===== config.mk =====
export PLATFORM = ihp-sg13g2
export DESIGN_NAME = prog_loader_flat
export DESIGN_NICKNAME = d
export VERILOG_FILES = /design/src/rtl/prog_loader_pkg.sv /design/src/rtl/prog_loader_if.sv /design/src/rtl/prog_loader.sv /design/src/flat_wrapper.sv
export SDC_FILE = /design/constraint.sdc
export NUM_CORES = 1
export LEC_CHECK = 0
export CORE_MARGIN = 20
export CORE_UTILIZATION = 45
export DETAILED_ROUTE_END_ITERATION = 7
export DONT_BUFFER_PORTS = 1
export HOLD_SLACK_MARGIN = 0.08
export PLACE_DENSITY = 0.69
export SLEW_MARGIN = 20
export SYNTH_ARGS = -nofsm -noshare
export SYNTH_HDL_FRONTEND = slang
export SYNTH_SLANG_ARGS = --single-unit

===== constraint.sdc =====
create_clock -name clk -period 2.08 [get_ports clk]
set_input_delay 0.312 -clock clk [delete_from_list [all_inputs] [get_ports clk]]
set_output_delay 0.312 -clock clk [all_outputs]
set_load 0.01 [all_outputs]

===== src/rtl/prog_loader_pkg.sv =====
// prog_loader_pkg: shared state encoding and widths for the byte-stream program loader
package prog_loader_pkg;
    localparam int IMEM_DEPTH = 16;
    localparam int INSTR_W = 16;
    localparam int BYTE_W = 8;
    typedef enum logic [2:0] {IDLE, HI, LO, WRITE, CSUM, DONE, ERR} state_e;
endpackage


===== src/rtl/prog_loader_if.sv =====
// prog_loader_if: incoming byte stream plus instruction-memory write port
interface prog_loader_if #(parameter int ADDR_W = 4);
    import prog_loader_pkg::*;
    logic [BYTE_W-1:0] in_data;
    logic in_valid;
    logic in_ready;
    logic imem_we;
    logic [ADDR_W-1:0] imem_addr;
    logic [INSTR_W-1:0] imem_wdata;
    modport master (output in_data, in_valid, input in_ready, imem_we, imem_addr, imem_wdata);
    modport slave (input in_data, in_valid, output in_ready, imem_we, imem_addr, imem_wdata);
endinterface


===== src/rtl/prog_loader.sv =====
// prog_loader: loads a checksummed frame of big-endian words into imem and gates cpu reset
module prog_loader import prog_loader_pkg::*; #(parameter int ADDR_W = 4) (
    input logic clk,
    input logic reset,
    prog_loader_if.slave bus,
    output logic cpu_hold,
    output logic done,
    output logic err,
    output logic [ADDR_W:0] words_loaded
);
    state_e state_q, state_d;
    logic [ADDR_W:0] n_q, n_d, idx_q, idx_d, idx_inc;
    logic [BYTE_W-1:0] hi_q, hi_d, csum_q, csum_d;
    logic [ADDR_W-1:0] addr_q, addr_d;
    logic [INSTR_W-1:0] wdata_q, wdata_d;
    logic hs, n_ok;
    always_comb begin
        bus.in_ready = reset && state_q != WRITE;
        bus.imem_we = state_q == WRITE;
        bus.imem_addr = addr_q;
        bus.imem_wdata = wdata_q;
        cpu_hold = state_q != DONE;
        done = state_q == DONE;
        err = state_q == ERR;
        words_loaded = idx_q;
        hs = bus.in_valid && bus.in_ready;
        n_ok = bus.in_data != '0 && 32'(bus.in_data) <= 2 ** ADDR_W;
        idx_inc = idx_q + 1'b1;
        state_d = state_q;
        n_d = n_q;
        idx_d = idx_q;
        hi_d = hi_q;
        csum_d = csum_q;
        addr_d = addr_q;
        wdata_d = wdata_q;
        case (state_q)
            IDLE, DONE, ERR: if (hs) begin
                n_d = bus.in_data[ADDR_W:0];
                idx_d = '0;
                csum_d = '0;
                state_d = n_ok ? HI : ERR;
            end
            HI: if (hs) begin
                hi_d = bus.in_data;
                csum_d = csum_q ^ bus.in_data;
                state_d = LO;
            end
            LO: if (hs) begin
                csum_d = csum_q ^ bus.in_data;
                addr_d = idx_q[ADDR_W-1:0];
                wdata_d = {hi_q, bus.in_data};
                state_d = WRITE;
            end
            WRITE: begin
                idx_d = idx_inc;
                state_d = idx_inc == n_q ? CSUM : HI;
            end
            CSUM: if (hs) state_d = bus.in_data == csum_q ? DONE : ERR;
            default: state_d = IDLE;
        endcase
    end
    always_ff @(posedge clk) begin
        if (!reset) begin
            state_q <= IDLE;
            n_q <= '0;
            idx_q <= '0;
            hi_q <= '0;
            csum_q <= '0;
            addr_q <= '0;
            wdata_q <= '0;
        end else begin
            state_q <= state_d;
            n_q <= n_d;
            idx_q <= idx_d;
            hi_q <= hi_d;
            csum_q <= csum_d;
            addr_q <= addr_d;
            wdata_q <= wdata_d;
        end
    end
endmodule

===== src/flat_wrapper.sv =====
// flat-port wrapper written by rule: the top's interface ports become plain ports
module prog_loader_flat import prog_loader_pkg::*;
#(parameter int ADDR_W = 4)
  (clk, reset, cpu_hold, done, err, words_loaded, bus_in_data, bus_in_valid, bus_in_ready, bus_imem_we, bus_imem_addr, bus_imem_wdata);
  prog_loader_if #(.ADDR_W(ADDR_W)) bus_i ();
  input logic clk;
  input logic reset;
  output logic cpu_hold;
  output logic done;
  output logic err;
  output logic [ADDR_W:0] words_loaded;
  input wire logic [$bits(bus_i.in_data)-1:0] bus_in_data;
  input wire logic [$bits(bus_i.in_valid)-1:0] bus_in_valid;
  output wire logic [$bits(bus_i.in_ready)-1:0] bus_in_ready;
  output wire logic [$bits(bus_i.imem_we)-1:0] bus_imem_we;
  output wire logic [$bits(bus_i.imem_addr)-1:0] bus_imem_addr;
  output wire logic [$bits(bus_i.imem_wdata)-1:0] bus_imem_wdata;
  assign bus_i.in_data = bus_in_data;
  assign bus_i.in_valid = bus_in_valid;
  assign bus_in_ready = bus_i.in_ready;
  assign bus_imem_we = bus_i.imem_we;
  assign bus_imem_addr = bus_i.imem_addr;
  assign bus_imem_wdata = bus_i.imem_wdata;
  prog_loader #(.ADDR_W(ADDR_W)) u_core (.clk(clk), .reset(reset), .bus(bus_i), .cpu_hold(cpu_hold), .done(done), .err(err), .words_loaded(words_loaded));
endmodule

* Word level (Yosys, flattened, before mapping)
Cells that the tools add are included. Widths: inputs -> output; s select.
Cells by class: add/sub/neg operators 1, $lt $le $gt $ge 1, eq/ne operators 15, multiplexer cells 13, bitwise logic cells 1, reduce and logical (&&, ||, !) cells 15
Operator list (number):
- $mux 3 | 6
- $mux 8 | 2
- $pmux 8 s2 | 1
- $pmux 3 s5 | 1
- $ne 2x1->1 const B | 5
- $pmux 5 s2 | 1
- $eq 3x3->1 const B | 3
- $eq 8x8->1 | 1
- $le 8x5->1 const B | 1
- $reduce_and 2->1 | 4
- $reduce_bool 8->1 | 1
- $xor 8x8->8 | 1
- $eq 3x2->1 const B | 2
- $add 5x1->5 const B | 1
- $eq 5x5->1 | 1
- $mux 5 | 1
- $reduce_and 4->1 | 1
- $reduce_bool 2->1 | 2
- $eq 3x1->1 const B | 1
- $logic_and 1x1->1 | 3
- $logic_not 3->1 | 1
- $ne 3x2->1 const B | 1
- $ne 3x3->1 const B | 1
- $reduce_and 3->1 | 1
- other kinds (3) | 3
Word-level totals: register bits 49, input port bits 11, output and inout bits 30, logic and storage cells 53

* Longest topological paths before layout
depth after elaboration 5, gate-level depth with buffers 7, gate-level depth less buffers 6

* Worst setup path before layout
OpenSTA, ideal clock, no wires.
path type input-to-reg, start point input bus_in_data[2], end point register u_core.state_q[2], library setup time 0.135 ns, arrival 0.955 ns, required time 1.945 ns, path slack 0.990 ns, cell stages on the path 5, buffers on the path 0, cell sequence nor4_2 -> xnor2_1 -> nand3_1 -> a221oi_1 -> a221oi_1
On the way: word-level cells in the longest chain between the ends 5, elaborated cells on any way between the ends 6, classes of those cells 1 x order compare; 3 x mux; 2 x reduce/logical
Ends and longest elaborated chain:
- start: declaration | RTL line flat_wrapper.sv:12 | input wire logic [$bits(bus_i.in_data)-1:0] bus_in_data;
- $le 8x5->1 or $reduce_bool 8->1 (tied branches) | RTL line prog_loader.sv:27 | n_ok = bus.in_data != '0 && 32'(bus.in_data) <= 2 ** ADDR_W;
- $logic_and 1x1->1 * | RTL line prog_loader.sv:27
- $mux 3 * | RTL line prog_loader.sv:41 | state_d = n_ok ? HI : ERR;
- $mux 3 * | RTL line prog_loader.sv:37 | IDLE, DONE, ERR: if (hs) begin
- $pmux 3 s5 * | RTL line prog_loader.sv:36 | case (state_q)
- end signal: assignment | RTL line prog_loader.sv:72 | state_q <= state_d;
- end: declaration | RTL line prog_loader.sv:11 | state_e state_q, state_d;
Every way passes the cells marked *; elsewhere a longest branch is shown, timed or not. The select of a mux whose other input is x is not followed. A chain may end at the register's enable or synchronous reset.

* Worst setup path after layout
start point register u_core.state_q[1], end point output bus_in_ready
On the way: word-level cells in the longest chain between the ends 2
Ends and longest elaborated chain:
- $ne 3x2->1 | RTL line prog_loader.sv:18 | bus.in_ready = reset && state_q != WRITE;
- $logic_and 1x1->1 | RTL line prog_loader.sv:18
- end: declaration | RTL line flat_wrapper.sv:14 | output wire logic [$bits(bus_i.in_ready)-1:0] bus_in_ready;
No other way between the ends.

==> results.json <==
{
  "outcome": "completed",
  "post_synth_inst_count": 296,
  "clock_latency_ns": 0.24,
  "filler_cell_count": 605,
  "cellPowerDensity_nw_per_um2": 354,
  "synth_cell_type_count": 32,
  "crit_path_cell_trace": "buf_1 -> nand2_1 -> nand2b_2 -> inv_2 -> nor2_1",
  "fin_nets": 373,
  "core_sq_um": 10100,
  "cp-start-kind": "register",
  "cts.repair.resized": 0,
  "route.vias.total": 2147,
  "clock-skew-final_ns": 0.00856,
  "yosysWarningCount": 1,
  "yosys-mux-area-fraction": 0,
  "largest_net_degree_at_the_start_of_global_routing": 9,
  "synthesis.area_sq_um": 4770,
  "antenna_violations_before_repair": 0,
  "post_cts_hold_buffer_count": 0,
  "synth_comb_area_leader": "simple AND/OR/NAND/NOR gates",
  "vias_per_cell": 5.85,
  "synth_area_leaders": "sg13g2_dfrbpq_1, sg13g2_a21oi_1, sg13g2_nand2b_1",
  "grt_usage": 0.0599,
  "path_max_fanout": 7,
  "hpwlAfterDp_um": 6480,
  "most_congested_layer_reported_by_global_routing": "Metal2",
  "dpl-instance-area_sq_um": 5130,
  "grt_setup_unrepaired": "false",
  "post-cts-setup-buffers": 0,
  "synth-seq-area-share": 0.503,
  "port_buffers": 0,
  "timing_worst_slew_pin_value_ns": 0.357,
  "final_antenna_net_count": 0,
  "synth_ff_type": "sg13g2_dfrbpq_1",
  "drt_iter0_markers": 75,
  "post_route_cells_drive_above_1_share": 0.0490,
  "cts_inserted_buffers": 9,
  "worst_ir_drop_vdd_v": 0.00389,
  "setup_viol_count_final": 0,
  "post_drt_wl_per_cell_um": 23.3,
  "total_power_mw": 1.87,
  "synth-seq-cells": 49,
  "synthesized_area_per_cell_sq_um": 16.1,
  "reg2reg_setup_slack_ns": 0.62,
  "layout.cells.non_filler": 367,
  "clock_root_buffer": "sg13g2_buf_4",
  "totalNegativeSetupSlack_ns": 0,
  "detail_route.first_pass.iterations": 4,
  "worst_setup_path_end_kind": "output port",
  "n_antenna_cell": 0,
  "synth-simple-area-share": 0.260,
  "drv_fanout": 0,
  "synth-compound-area-share": 0.148,
  "critical-path-max-stage-delay_ns": 0.24,
  "grt_pass1_vias": 2130,
  "synth_top_area_frac": 0.503,
  "routed_wirelength_um": 8570,
  "hold-worst-slack_ns": 0.166,
  "areaGrowthSynthToFinish_pct": 10.9,
  "timing.final.hold_violations": 0,
  "global_route.usage.metal4": 0,
  "final_max_slew_viol_count": 0,
  "die_width_um": 143,
  "grtUsagemetal2": 0.161,
  "grt_pass1_wl_um": 13500,
  "detail_route.drc_violations": 0,
  "ios": 41,
  "htree_levels": 3,
  "synthDominantAreaCellType": "sg13g2_dfrbpq_1",
  "layout_min_cycle_time_ns": 1.58,
  "r2r_path_start": "u_core.state_q[1]",
  "timing.reg2reg.worst_path_depth": 7,
  "clock_sinks": 49,
  "final_cell_mix": "sg13g2_a21oi_1, sg13g2_dfrbpq_1, sg13g2_tiehi",
  "dp_worst_setup_slack_ns": 0.621,
  "path_class": "register to output port",
  "min_delay_worst_endpoint": "u_core.words_loaded[3]",
  "final_design_area_no_fill_sq_um": 5290,
  "required_ns": 1.77,
  "finalWorstSetupSlack_ns": 0.496,
  "regToRegEndpoint": "u_core.n_q[3]",
  "start_util": 0.473,
  "critical_path.slowest_cell": "sg13g2_dfrbpq_1",
  "cellLeakagePower_nw": 308,
  "die_h_um": 143,
  "post-route-period-util": 0.762,
  "placed_cells_incl_taps": 351,
  "utilization": 0.524,
  "synth-xor-area-share": 0.0456,
  "hp-start": "reset",
  "maxCapViolCount": 0,
  "timing.hold.worst_path_depth": 2,
  "fmax_mhz": 631,
  "worst_slew_margin_rel": 0.858,
  "placementRows": 26,
  "clk_transition_reported_paths_ns": 0.05,
  "cts_tree": "built",
  "min-delay-path-class": "input pin to register",
  "ctsLongestPathBuffers": 2,
  "place_congestion": 0.478,
  "overflow": 0,
  "taps": 0,
  "critical_path_arrival_ns": 1.27,
  "fp.dieArea_sq_um": 20400,
  "gr-usage-metal3": 0.0874
}
[flip-flops by register name, summed over array words and instances (netlist names)]
| name | cells |
|---|---|
| u_core.n_q | 5 |
| u_core.hi_q | 8 |
| u_core.bus.imem_wdata | 16 |
| u_core.csum_q | 8 |
| u_core.bus.imem_addr | 4 |
| u_core.words_loaded | 5 |
| u_core.state_q | 3 |
[per-layer routing]
layer   share of wire  up-vias  routed length, um
Metal5              0        -                  0
Metal4         0.0088        0                 75
Metal3           0.42       29               3580
Metal2           0.57      975               4910
Metal1              -     1143                  -
[cell families after synthesis]
group | after synthesis
AND/OR/NAND/NOR | 136
flip-flops | 49
AO/OA/AOI/OAI | 73
other | 1
XOR/XNOR | 15
buffers and inverters | 22
[final cells by class]
class                   count  area [sq um]  area share
repair buffers             22           163      0.0308
tie cells                  49           356      0.0672
inverters                   7          39.9     0.00754
flip-flops and latches     49          2400       0.453
clock buffers               9           131      0.0247
clock inverters             7          38.1     0.00720
multi-input cells         224          2170       0.409
[where the power goes]
part	internal (mW)	switching, mW
clock network	0.170	0.212
logic	0.0631	0.102
registers	1.31	0.0170
[cells in the mapped netlist (2+ instances only)]
library cell     instances
sg13g2_buf_8             2
sg13g2_buf_1             9
sg13g2_nand3b_1         13
sg13g2_a221oi_1          5
sg13g2_and2_1            3
sg13g2_xor2_1           10
sg13g2_nand3_1           4
sg13g2_and3_1            3
sg13g2_o21ai_1          15
sg13g2_buf_4             2
sg13g2_a21oi_1          49
sg13g2_nand2_1          42
sg13g2_buf_2             2
sg13g2_nor3_2            2
sg13g2_nor2_1           19
sg13g2_nand4_1           3
sg13g2_nor4_1            4
sg13g2_dfrbpq_1         49
sg13g2_xnor2_1           5
sg13g2_nand2b_1         35
sg13g2_a21o_1            3
sg13g2_inv_1             6
sg13g2_nor2b_1           2
[how the worst max path moves through the flow]
stage / endpoint / startpoint / slack, ns / cells past startpoint
3_3_place_gp: u_core.n_q[3] / u_core.state_q[1] / 0.70 / 7
5_1_grt: bus_in_ready / u_core.state_q[1] / 0.35 / 5
2_1_floorplan: u_core.state_q[2] / bus_in_data[2] / 0.99 / 5
6_report: bus_in_ready / u_core.state_q[1] / 0.50 / 5
3_5_place_dp: u_core.n_q[3] / u_core.state_q[1] / 0.62 / 7
4_1_cts: bus_in_ready / u_core.state_q[1] / 0.49 / 5
[critical path: cells and delay by family, from the launching register on]
family	cells	cell delay, ns
flip-flops	1	0.24
buffers and inverters	2	0.29
AND/OR/NAND/NOR	3	0.51
No activity file was read; power rests on OpenSTA's default activity.
